[src/rtl/fpdiv_pkg.sv]
// Shared encodings and controller state type for the scalar divider block.
package fpdiv_pkg;

   localparam logic [1:0] FMT_F16 = 2'b00;
   localparam logic [1:0] FMT_F32 = 2'b01;
   localparam logic [1:0] FMT_F64 = 2'b10;
   localparam logic [1:0] FMT_ILL = 2'b11;

   localparam logic [2:0] RM_RNE = 3'd0;
   localparam logic [2:0] RM_RTZ = 3'd1;
   localparam logic [2:0] RM_RDN = 3'd2;
   localparam logic [2:0] RM_RUP = 3'd3;
   localparam logic [2:0] RM_RMM = 3'd4;

   // fflags layout is {NV,DZ,OF,UF,NX}
   localparam int FFLAG_NV = 4;

   typedef enum logic [1:0] {IDLE, ISSUE, WAIT, RESP} fpdiv_ctrl_state_t;

endpackage

[src/rtl/fpdiv_req_rsp_ctrl.sv]
// Single-outstanding issue/collect controller in front of fpdiv_scalar_r64:
// latches one request, drives the divider start/finish handshakes, returns a tagged response.
module fpdiv_req_rsp_ctrl
   import fpdiv_pkg::*;
#(
   parameter int          TAG_W   = 4,
   parameter int unsigned TIMEOUT = 255,
   parameter int          CNT_W   = 32
) (
   input  logic             clk,
   input  logic             rst,
   input  logic             flush_i,
   input  logic             req_valid_i,
   output logic             req_ready_o,
   input  logic [TAG_W-1:0] req_tag_i,
   input  logic [1:0]       req_fmt_i,
   input  logic [63:0]      req_opa_i,
   input  logic [63:0]      req_opb_i,
   input  logic [2:0]       req_rm_i,
   output logic             div_start_valid_o,
   input  logic             div_start_ready_i,
   output logic             div_flush_o,
   output logic [1:0]       div_fmt_o,
   output logic [63:0]      div_opa_o,
   output logic [63:0]      div_opb_o,
   output logic [2:0]       div_rm_o,
   input  logic             div_finish_valid_i,
   output logic             div_finish_ready_o,
   input  logic [63:0]      div_res_i,
   input  logic [4:0]       div_fflags_i,
   output logic             rsp_valid_o,
   input  logic             rsp_ready_i,
   output logic [TAG_W-1:0] rsp_tag_o,
   output logic [63:0]      rsp_res_o,
   output logic [4:0]       rsp_fflags_o,
   output logic             err_timeout_o,
   output logic [CNT_W-1:0] done_cnt_o
);

   fpdiv_ctrl_state_t state_q, state_d;
   logic [TAG_W-1:0]  tag_q, tag_d;
   logic [1:0]        fmt_q, fmt_d;
   logic [63:0]       opa_q, opa_d;
   logic [63:0]       opb_q, opb_d;
   logic [2:0]        rm_q, rm_d;
   logic [TAG_W-1:0]  rsp_tag_q, rsp_tag_d;
   logic [63:0]       rsp_res_q, rsp_res_d;
   logic [4:0]        rsp_fflags_q, rsp_fflags_d;
   logic              err_q, err_d;
   logic [CNT_W-1:0]  done_cnt_q, done_cnt_d;
   logic [31:0]       wait_cnt_q, wait_cnt_d;

   logic req_hs, start_hs, finish_hs, rsp_hs;

   // Flush masks every handshake so it wins over any transfer in the same cycle.
   assign div_flush_o        = flush_i;
   assign req_ready_o        = (state_q == IDLE)  && !flush_i;
   assign div_start_valid_o  = (state_q == ISSUE) && !flush_i;
   assign div_finish_ready_o = (state_q == WAIT)  && !flush_i;
   assign rsp_valid_o        = (state_q == RESP)  && !flush_i;

   assign req_hs    = req_valid_i        && req_ready_o;
   assign start_hs  = div_start_valid_o  && div_start_ready_i;
   assign finish_hs = div_finish_valid_i && div_finish_ready_o;
   assign rsp_hs    = rsp_valid_o        && rsp_ready_i;

   assign div_fmt_o     = fmt_q;
   assign div_opa_o     = opa_q;
   assign div_opb_o     = opb_q;
   assign div_rm_o      = rm_q;
   assign rsp_tag_o     = rsp_tag_q;
   assign rsp_res_o     = rsp_res_q;
   assign rsp_fflags_o  = rsp_fflags_q;
   assign err_timeout_o = err_q;
   assign done_cnt_o    = done_cnt_q;

   always_comb begin
      state_d      = state_q;
      tag_d        = tag_q;
      fmt_d        = fmt_q;
      opa_d        = opa_q;
      opb_d        = opb_q;
      rm_d         = rm_q;
      rsp_tag_d    = rsp_tag_q;
      rsp_res_d    = rsp_res_q;
      rsp_fflags_d = rsp_fflags_q;
      err_d        = err_q;
      done_cnt_d   = done_cnt_q;
      wait_cnt_d   = wait_cnt_q;

      case (state_q)
         IDLE: begin
            if (req_hs) begin
               tag_d = req_tag_i;
               fmt_d = req_fmt_i;
               opa_d = req_opa_i;
               opb_d = req_opb_i;
               rm_d  = req_rm_i;
               if (req_fmt_i == FMT_ILL) begin
                  // Illegal format is answered locally; the divider is never started.
                  rsp_tag_d    = req_tag_i;
                  rsp_res_d    = '0;
                  rsp_fflags_d = 5'b00001 << FFLAG_NV;
                  state_d      = RESP;
               end else begin
                  state_d = ISSUE;
               end
            end
         end
         ISSUE: begin
            if (start_hs) begin
               wait_cnt_d = '0;
               state_d    = WAIT;
            end
         end
         WAIT: begin
            if (wait_cnt_q != '1) begin
               wait_cnt_d = wait_cnt_q + 32'd1;
            end
            if ((TIMEOUT != 0) && !flush_i && (wait_cnt_d >= TIMEOUT)) begin
               err_d = 1'b1;
            end
            if (finish_hs) begin
               rsp_tag_d    = tag_q;
               rsp_res_d    = div_res_i;
               rsp_fflags_d = div_fflags_i;
               state_d      = RESP;
            end
         end
         RESP: begin
            if (rsp_hs) begin
               done_cnt_d = done_cnt_q + CNT_W'(1);
               state_d    = IDLE;
            end
         end
         default: state_d = IDLE;
      endcase

      if (flush_i) begin
         state_d = IDLE;
      end
   end

   always_ff @(posedge clk or posedge rst) begin
      if (rst) begin
         state_q      <= IDLE;
         tag_q        <= '0;
         fmt_q        <= '0;
         opa_q        <= '0;
         opb_q        <= '0;
         rm_q         <= '0;
         rsp_tag_q    <= '0;
         rsp_res_q    <= '0;
         rsp_fflags_q <= '0;
         err_q        <= 1'b0;
         done_cnt_q   <= '0;
         wait_cnt_q   <= '0;
      end else begin
         state_q      <= state_d;
         tag_q        <= tag_d;
         fmt_q        <= fmt_d;
         opa_q        <= opa_d;
         opb_q        <= opb_d;
         rm_q         <= rm_d;
         rsp_tag_q    <= rsp_tag_d;
         rsp_res_q    <= rsp_res_d;
         rsp_fflags_q <= rsp_fflags_d;
         err_q        <= err_d;
         done_cnt_q   <= done_cnt_d;
         wait_cnt_q   <= wait_cnt_d;
      end
   end

endmodule
[config.mk]
export PLATFORM = ihp-sg13g2
export DESIGN_NAME = fpdiv_req_rsp_ctrl
export DESIGN_NICKNAME = d
export VERILOG_FILES = /design/src/rtl/fpdiv_pkg.sv /design/src/rtl/fpdiv_req_rsp_ctrl.sv
export SDC_FILE = /design/constraint.sdc
export NUM_CORES = 1
export LEC_CHECK = 0
export ABC_CLOCK_PERIOD_IN_PS = 5900
export BUFFER_PORTS_ARGS = -buffer_cell sg13g2_buf_2
export CAP_MARGIN = 10
export CORE_MARGIN = 35
export CORE_UTILIZATION = 30
export CTS_CLUSTER_DIAMETER = 40
export DETAILED_ROUTE_END_ITERATION = 12
export REMOVE_ABC_BUFFERS = 1
export SLEW_MARGIN = 20
export SYNTH_ARGS = -nofsm -noshare
export SYNTH_HDL_FRONTEND = slang
export SYNTH_SLANG_ARGS = --single-unit
[constraint.sdc]
create_clock -name clk -period 5.9 [get_ports clk]
set_input_delay 0.295 -clock clk [delete_from_list [all_inputs] [get_ports clk]]
set_output_delay 0.295 -clock clk [all_outputs]
set_load 0.01 [all_outputs]
==> flow_summary_export.csv, run 1 <==
group,metric,value,unit
outcome,status,"finished clean",
power,vdd_drop_max,0.004288,V
global_route,overflow,0,
finish,layoutNonFillerInstCount,1556,
global_route,antenna_found_initial,0,
clock_network,cts_resized,0,
power,switchingPower,0.001364,W
floorplan,die-area,111900,µm²
timing,final.period_utilization,48.20,%
routing,vias,8949,
synth,synth_cell_types,30,
setup_path,required,6.13,ns
place,dp.cells,1448,
clock_network,htreeDepth,3,
finish,layout_common_cells,"buf_2 (456), dfrbpq_1 (277), mux2_1 (146), buf_1 (106), nand3_1 (87)",
setup_path,critical_path_class,"reg -> reg",
setup_path,crit_top_cell,"buf_1",
timing,max_slew_margin,80.35,%
timing,slew_violations,0,
setup_path,arrival,3.07,ns
clock_network,root_buffer,"buf_8",
floorplan,die_y,334.6,µm
routing,dr.pass1.iters,4,
floorplan,n_tap_cell,0,
routing,drt_wl_total,59720,µm
power,p_leak,2741,nW
finish,drive_gt1_share,36.38,%
timing,finalClockSkew,0.009934,ns
clock_network,insertion_delay,0.34,ns
timing,period_needed,2.844,ns
routing,drc_errors,0,
finish,post-route-util,41.86,%
synth,syn_avg_cell_area,22.13,µm²
power,finalPower,0.006749,W
place,numPortBuffers,456,
timing,rsz0062_at_grt,"false",
global_route,grt_max_degree,9,
routing,drtIter0Drc,396,
power,p_int,0.005383,W
finish,fin_nets,1728,
setup_path,critPathLaunchType,"flip-flop",
clock_network,clock_sinks,277,
synth,yosysTopAreaCellShare,64.62,%
place,place.detailed.hpwl,50230,µm
global_route,grt.total_usage,6.681,%
timing,finalSetupViolCount,0,
synth,yosysTopAreaCell,"dfrbpq_1",
synth,syn_area,21000,µm²
synth,netlist_top_cells_area,"dfrbpq_1 (65%), mux2_1 (13%), nand3_1 (3.8%)",
global_route,grt_pass1_wl,81990,µm
synth,synth_ff_type,"dfrbpq_1",
setup_path,critPathMaxStageDelay,0.26,ns
synth,synth_seq_cells,277,
setup_path,r2r_slack,3.06,ns
clock_network,clk_pin_slew_worst_paths,0.02,ns
synth,ys_seq_area_share,64.62,%
floorplan,initial_core_util,30.44,%
place,placed_cell_area,25350,µm²
floorplan,ios,457,
finish,layout_commonest_cell,"buf_2",
clock_network,cts_tree,"built",
place,gp_congestion,0.6223,
setup_path,crit_slowest_cell,"dfrbpq_1",
job,drv_cap,0,
setup_path,cp-end-kind,"flip-flop",
power,p_seq_share,48.8,%
floorplan,core_area,68980,µm²
timing,finalHoldViolCount,0,
synth,ys_warn_count,1,
timing,whs,0.1167,ns
clock_network,postCtsSetupRepairBufs,0,
routing,wl_per_cell,38.38,µm
routing,viasPerCell,5.751,
clock_network,holdBufCountCts,0,
power,p_comb_share,13.6,%
clock_network,cts_max_path_buffers,3,
clock_network,cts-buffers-inserted,65,
power,p_clk_share,37.6,%
routing,drtAntennaViolNets,0,
setup_path,worstPathCellList,"nor3_1 > nand2_1 > buf_1 > buf_1 > buf_1 > buf_1 > buf_1 > buf_1 > buf_1 > buf_1 > mux2_1",
global_route,first_global_vias,9613,
synth,syn_inst,949,
min_path,hp-class,"in -> reg",
floorplan,row_count,69,
finish,synthToLayoutAreaGrowth,37.50,%
finish,nFillCells,4072,
timing,max_freq,351.6,MHz
finish,final_cell_area,28870,µm²
setup_path,path_max_fanout,8,
power,pwr_density_cell,233.8,nW/µm²
timing,drv_fanout,0,
floorplan,die_x,334.6,µm
power,swShare,20.20,%
timing,tightestPinTransition,0.4928,ns
finish,num_antenna_cells,0,
[routing by layer]
layer   wire [µm]  vias to the layer above  GRT usage, %
Metal5         96                        -       0.03948
Metal4        531                        2             0
Metal3      28190                       82         11.48
Metal2      30900                     4190         15.56
Metal1          -                     4675             -
[state kept, by name, summed over array words and instances, names as in the netlist]
signal         cells
div_opa_o         64
div_opb_o         64
rsp_res_o         64
done_cnt_o        32
wait_cnt_q        32
rsp_fflags_o       5
rsp_tag_o          4
tag_q              4
div_rm_o           3
div_fmt_o          2
state_q            2
err_timeout_o      1
[path summary, 6_finish.rpt]
kind | from | endpoint | depth (start not counted)
max | state_q[1] | div_opa_o[57] | 11
min | div_res_i[3] | rsp_res_o[3] | 3
max reg2reg | state_q[1] | div_opa_o[57] | 11
min reg2reg | done_cnt_o[31] | done_cnt_o[31] | 1
max in group asynchronous | rst | rsp_res_o[43] | 8
min in group asynchronous | rst | div_opb_o[28] | 2
[layout make-up]
cell class	count	area (µm²)	share of cell area, %
sequential	277	13570	47.00
multi-input combinational	534	6465	22.39
timing repair buffer	562	4906	16.99
clock buffer	82	3306	11.45
inverter	75	408.2	1.414
clock inverter	26	217.7	0.7541
[kinds of logic (layout without fill, tap and decap cells)]
kind of cell | Yosys count | in the layout | synth area share (%)
flip-flops | 277 | 277 | 64.62
AND/OR/NAND/NOR | 239 | 239 | 10.66
multiplexers | 146 | 146 | 12.62
buffers and inverters | 138 | 745 | 4.588
AO/OA/AOI/OAI | 116 | 116 | 5.228
XOR/XNOR | 33 | 33 | 2.281
[synthesized netlist by cell type, drive strengths merged (12+ instances only)]
master and number:
a21oi 25, and2 18, buf 63, dfrbpq 277
inv 75, mux2 146, nand2 28, nand3 87
nand4 12, nor2 28, nor3 23, o21ai 82
xnor2 27
[through the flow]
stage | worst slack [ns] | TNS [ns]
after floorplan | -3.043 | -222.03
after global placement | 2.971 | 0
after detailed placement | 2.886 | 0
after CTS | 2.982 | 0
after global routing | 2.794 | 0
final | 3.056 | 0
[worst max-delay path: cells and delay by family (launching register included)]
kind                   cells  cell delay [ns]
buffers and inverters      8             1.96
and+or+nand+nor            2             0.29
DFF                        1             0.26
muxes                      1             0.21
[power groups by stage]
stage | Sequential, W | Clock, W | Combinational, W
global route | 0.00333 | 0.00263 | 0.000990
detailed placement | 0.00331 | 0 | 0.000926
CTS | 0.00330 | 0.00255 | 0.000930
finish | 0.00330 | 0.00254 | 0.000917
global placement | 0.00330 | 0 | 0.000919
floorplan | 0.00340 | 0 | 0.000381
Power figures use the tool's default switching activity.
==> inputs of run 2 (changes only) <==
ABC_AREA = 1   (was unset)
ABC_CLOCK_PERIOD_IN_PS = 2600   (was 5900)
clock period = 2.6 ns   (was 5.9 ns; I/O delays follow)
==> flow_summary_export.csv, run 2 <==
group,metric,value,unit
power,p_clk_share,31.2,%
routing,drt_wl_total,71170,µm
floorplan,core_area,70740,µm²
global_route,first_global_vias,11240,
synth,ys_seq_area_share,63.07,%
setup_path,path_max_fanout,5,
timing,drv_fanout,0,
floorplan,die_x,337.8,µm
setup_path,critPathMaxStageDelay,0.23,ns
timing,max_freq,392.6,MHz
power,swShare,24.76,%
place,dp_slack,-0.04685,ns
routing,dr.pass1.iters,5,
synth,synth_most_common_cell,"dfrbpq_1",
synth,netlist_top_cells_area,"dfrbpq_1 (63%), mux2_1 (11%), o21ai_1 (4.8%)",
setup_path,cp_top_family,"simple AND/OR/NAND/NOR gates",
global_route,grt.total_usage,7.702,%
setup_path,critPathLaunchType,"flip-flop",
finish,drive_gt1_share,32.19,%
min_path,hold_path_depth,4,
setup_path,crit_slowest_cell,"nor3_2",
timing,rsz0062_at_grt,"true",
routing,wl_per_cell,37.07,µm
clock_network,root_buffer,"buf_8",
clock_network,clock_sinks,277,
place,place.detailed.hpwl,51390,µm
timing,setup_slack,0.05279,ns
power,p_seq_share,45.8,%
synth,syn_inst,1059,
synth,ys_warn_count,1,
global_route,grt_max_degree,9,
clock_network,cts-buffers-inserted,65,
min_path,min_to,"state_q[1]",
power,p_int,0.01480,W
finish,num_antenna_cells,0,
timing,final.period_utilization,97.97,%
synth,synth_top_cells_by_count,"dfrbpq_1 (277), mux2_1 (133), inv_1 (130), o21ai_1 (115), nand3_1 (85)",
setup_path,r2r_slack,0.05,ns
job,drv_cap,0,
timing,tightestPinTransition,0.4570,ns
timing,finalClockSkew,0.01066,ns
global_route,grt_pass1_wl,96320,µm
setup_path,r2r-start,"wait_cnt_q[1]",
routing,vias,11190,
routing,drc_errors,0,
synth,yosysTopAreaCellShare,63.07,%
finish,synthToLayoutAreaGrowth,55.60,%
place,gp_congestion,0.6233,
routing,drtIter0Drc,608,
timing,period_needed,2.547,ns
setup_path,r2r_cells,17,
clock_network,cts_max_path_buffers,3,
setup_path,critical_path_class,"reg -> reg",
floorplan,row_count,70,
floorplan,ios,457,
floorplan,die_y,337.8,µm
min_path,hold_start,"div_finish_valid_i",
outcome,status,"finished clean",
global_route,overflow,0,
floorplan,die-area,114100,µm²
power,p_leak,2679,nW
setup_path,crit_top_cell,"nor3_2",
synth,synth_ff_type,"dfrbpq_1",
finish,layout_common_cells,"buf_2 (465), dfrbpq_1 (273), dlygate4sd3_1 (207), mux2_1 (133), inv_1 (132)",
synth,syn_area,21520,µm²
synth,yosysTopAreaCell,"dfrbpq_1",
finish,fin_nets,2090,
floorplan,initial_core_util,30.42,%
timing,slew_violations,0,
finish,post-route-util,47.33,%
place,numPortBuffers,456,
clock_network,cts_tree,"built",
setup_path,worst-path-buf-inv,0,
setup_path,required,2.83,ns
setup_path,path_depth,17,
timing,finalSetupViolCount,0,
timing,finalHoldViolCount,0,
finish,layout_commonest_cell,"buf_2",
clock_network,htreeDepth,3,
synth,synth_seq_cells,277,
clock_network,clk_pin_slew_worst_paths,0.02,ns
power,pwr_density_cell,587.5,nW/µm²
global_route,antenna_found_initial,1,
clock_network,insertion_delay,0.35,ns
power,vdd_drop_max,0.007346,V
power,p_comb_share,23.0,%
power,switchingPower,0.004871,W
floorplan,n_tap_cell,0,
synth,syn_avg_cell_area,20.32,µm²
routing,viasPerCell,5.830,
timing,max_slew_margin,81.78,%
setup_path,arrival,2.77,ns
setup_path,r2r-end,"err_timeout_o",
synth,synth_cell_types,24,
min_path,hp-class,"in -> reg",
setup_path,cp-end-kind,"flip-flop",
setup_path,worstPathCellList,"nand2_2 > nor3_2 > nand4_1 > nor3_2 > nand4_1 > nor3_2 > nand4_1 > nor3_2 > nand3_1 > nor3_2 > nand2_2 > o21ai_1 > nand2_2 > nor2_2 > nand3_1 > nand2_1 > nand2_2",
routing,drtAntennaViolNets,0,
-- run 2: per-layer routing --
metal | routed length, µm | vias to the layer above | GRT usage, %
Metal1 | - | 5418 | -
Metal5 | 100 | - | 0
Metal4 | 2112 | 10 | 0.1261
Metal2 | 37330 | 5423 | 18.99
Metal3 | 31630 | 342 | 12.35
-- run 2: logic make-up (layout without fill, tap and decap cells) --
family,Yosys count,count (layout),synth area share (%)
xor+xnor,40,40,2.698
mux,133,133,11.22
simple gates,260,260,10.36
flops,277,277,63.07
buf+inv,189,1050,5.591
compound gates,160,160,7.066
-- run 2: metrics by stage --
stage          power, W  hold WS [ns]  area [µm²]  setup TNS, ns  cells
2_1_floorplan   0.01123        0.2331       21030       -1373.87   1001
3_3_place_gp    0.01310        0.2808       26170              0   1591
3_5_place_dp    0.01315        0.2831       26170       -0.07260   1591
4_1_cts         0.01950       0.01029       33320              0   1909
5_1_grt         0.02035       0.03052       33480        -0.8710   1920
6_report        0.01967       0.04952       33480              0   1920
-- run 2: tightest hold or removal path: stages --
cell	delay (ns)
buf_2	0.06
nor3_1	0.05
nor2_1	0.06
a21oi_1	0.06
-- run 2: power groups by stage --
stage               sequential [W]  clock [W]  combinational, W
detailed placement         0.00896          0           0.00419
floorplan                  0.00923          0           0.00200
CTS                        0.00894    0.00614           0.00442
global placement           0.00892          0           0.00418
finish                     0.00900    0.00614           0.00453
global route               0.00913    0.00634           0.00489
-- run 2: cell type report --
cell class / count / area, µm²
fillers: 3793 / 37260
flip-flops and latches: 277 / 13580
repair buffers: 809 / 8646
multi-input cells: 593 / 6786
clock buffers: 89 / 3580
inverters: 131 / 720.3
clock inverters: 21 / 172.4
-- run 2: repair_timing --
action	in CTS	in global routing
setup endpoints to repair	2	36
endpoints found under the hold margin	208	0
resized for setup	0	24
pin swaps	0	17
setup buffers	1	11
hold buffers	207	0
-- run 2: worst max-delay path by stage --
stage / start / to / slack, ns
final: wait_cnt_q[1] / err_timeout_o / 0.05
after detailed placement: done_cnt_o[0] / done_cnt_o[30] / -0.05
after global routing: wait_cnt_q[1] / err_timeout_o / -0.15
after CTS: done_cnt_o[0] / done_cnt_o[31] / 0.02
after floorplan: state_q[0] / rsp_fflags_o[0] / -6.72
after global placement: done_cnt_o[0] / done_cnt_o[29] / 0.09
==> inputs of run 3 (changes only) <==
ABC_AREA = unset   (was 1)
PLACE_DENSITY = 0.55   (was unset)
==> flow_summary_export.csv, run 3 (synthesis gave the netlist of run 1 again) <==
group,metric,value,unit
outcome,status,"finished with violations",
outcome,failed_checks,"fanout limit",
clock_network,clock_sinks,277,
global_route,grt.total_usage,7.540,%
job,drv_cap,0,
routing,dr.pass1.iters,4,
place,gp_congestion,0.6082,
finish,layout_commonest_cell,"buf_2",
finish,drive_gt1_share,32.65,%
timing,slew_violations,0,
setup_path,path_max_fanout,8,
setup_path,critical_path_class,"reg -> reg",
timing,whs,0.05431,ns
setup_path,required,2.88,ns
place,place.detailed.hpwl,51450,µm
clock_network,htreeDepth,4,
floorplan,n_tap_cell,0,
setup_path,critPathMaxStageDelay,0.30,ns
clock_network,cts-buffers-inserted,80,
finish,nFillCells,3741,
global_route,overflow,0,
finish,fin_nets,1967,
clock_network,postCtsSetupRepairBufs,0,
routing,drc_errors,0,
timing,finalClockSkew,0.007104,ns
setup_path,cp-end-kind,"flip-flop",
global_route,first_global_vias,10970,
power,p_leak,2592,nW
floorplan,die_y,334.6,µm
power,vdd_drop_max,0.006963,V
timing,max_freq,539.8,MHz
timing,period_needed,1.853,ns
min_path,hp-class,"in -> reg",
clock_network,root_buffer,"buf_8",
floorplan,initial_core_util,30.44,%
global_route,antenna_found_initial,0,
global_route,grt_max_degree,17,
floorplan,ios,457,
timing,final.period_utilization,71.26,%
routing,vias,9948,
timing,finalSetupViolCount,0,
place,numPortBuffers,456,
timing,finalHoldViolCount,0,
timing,tightestPinTransition,0.4496,ns
power,pwr_density_cell,495.5,nW/µm²
timing,drv_fanout,1,
finish,num_antenna_cells,0,
finish,layout_common_cells,"buf_2 (469), dfrbpq_1 (277), dlygate4sd3_1 (210), mux2_1 (146), buf_1 (106)",
power,finalPower,0.01633,W
setup_path,arrival,2.13,ns
timing,max_slew_margin,82.07,%
global_route,grt_pass1_wl,93000,µm
setup_path,cp_top_family,"buffers and inverters",
floorplan,die_x,334.6,µm
routing,viasPerCell,5.551,
floorplan,die-area,111900,µm²
place,placed_cell_area,25490,µm²
floorplan,core_area,68980,µm²
clock_network,cts_tree,"built",
setup_path,critPathLaunchType,"flip-flop",
routing,wl_per_cell,37.22,µm
finish,final_cell_area,32950,µm²
clock_network,holdBufCountCts,209,
routing,drtAntennaViolNets,0,
setup_path,crit_slowest_cell,"buf_1",
routing,drt_wl_total,66690,µm
clock_network,insertion_delay,0.40,ns
finish,synthToLayoutAreaGrowth,56.94,%
routing,drtIter0Drc,514,
timing,rsz0062_at_grt,"false",
clock_network,cts_max_path_buffers,3,
clock_network,clk_pin_slew_worst_paths,0.02,ns
setup_path,worstPathCellList,"nor3_1 > nand2_1 > buf_1 > buf_1 > buf_1 > buf_1 > mux2_1",
floorplan,row_count,69,
setup_path,crit_top_cell,"buf_1",
setup_path,worst-path-buf-inv,4,
clock_network,cts_resized,0,
[run 3: cell count changes in the layout (fill, tap and decap cells not counted), sizes merged, moves of 6 or more]
cell	change
nand2	-54
and4	+11
and3	+6
and2	+18
nor3	+8
mux2	+13
o21ai	-33
inv	-44
xnor2	-12
a21o	-19
a221oi	+8
nor4	+8
buf	-28
nor2	-28
[run 3: stage by stage]
stage	utilization, %	TNS, ns	std cells	setup slack, ns
4_1_cts	47.75	0	1791	0.7069
3_3_place_gp	36.95	0	1462	0.7464
5_1_grt	47.77	0	1792	0.5807
6_report	47.77	0	1792	0.7473
3_5_place_dp	36.95	0	1462	0.6896
2_1_floorplan	-	-1316.33	886	-6.307
[run 3: path summary, 6_finish.rpt]
path,from,end,slack (ns),cells past startpoint
worst max-delay path,state_q[1],div_opb_o[13],0.75,7
worst min-delay path,div_finish_valid_i,state_q[0],0.05,4
worst max register to register,state_q[1],div_opb_o[13],0.75,7
worst min register to register,done_cnt_o[31],done_cnt_o[31],0.29,1
max in group asynchronous,rst,wait_cnt_q[3],1.70,6
min in group asynchronous,rst,div_opb_o[9],0.11,2
[run 3: tightest hold or removal path: cells and delay by family]
family	cells	cell delay, ns
multiplexers	1	0.11
AND/OR/NAND/NOR	1	0.04
AO/OA/AOI/OAI	1	0.06
buffers and inverters	1	0.06
[run 3: metal layers]
layer   global-route usage, %  wire, µm  vias up
Metal1                      -         -     5156
Metal2                  18.28     35010     4624
Metal3                  12.34     30200      150
Metal4                0.01121      1254       18
Metal5                0.07289       229        -
[run 3: area by class of cell]
class / count / area [µm²] / area share, %
Clock buffer: 87 / 3794 / 11.51
Clock inverter: 33 / 241.3 / 0.7323
Inverter: 75 / 408.2 / 1.239
Multi-Input combinational cell: 534 / 6465 / 19.62
Sequential cell: 277 / 13570 / 41.18
Timing Repair Buffer: 786 / 8477 / 25.72
[run 3: report_power, final]
group          internal [W]  total (W)  switching [W]
Combinational       0.00121    0.00232        0.00111
Clock               0.00472    0.00652        0.00180
Sequential          0.00710    0.00749       0.000387
Total                0.0130     0.0163        0.00330
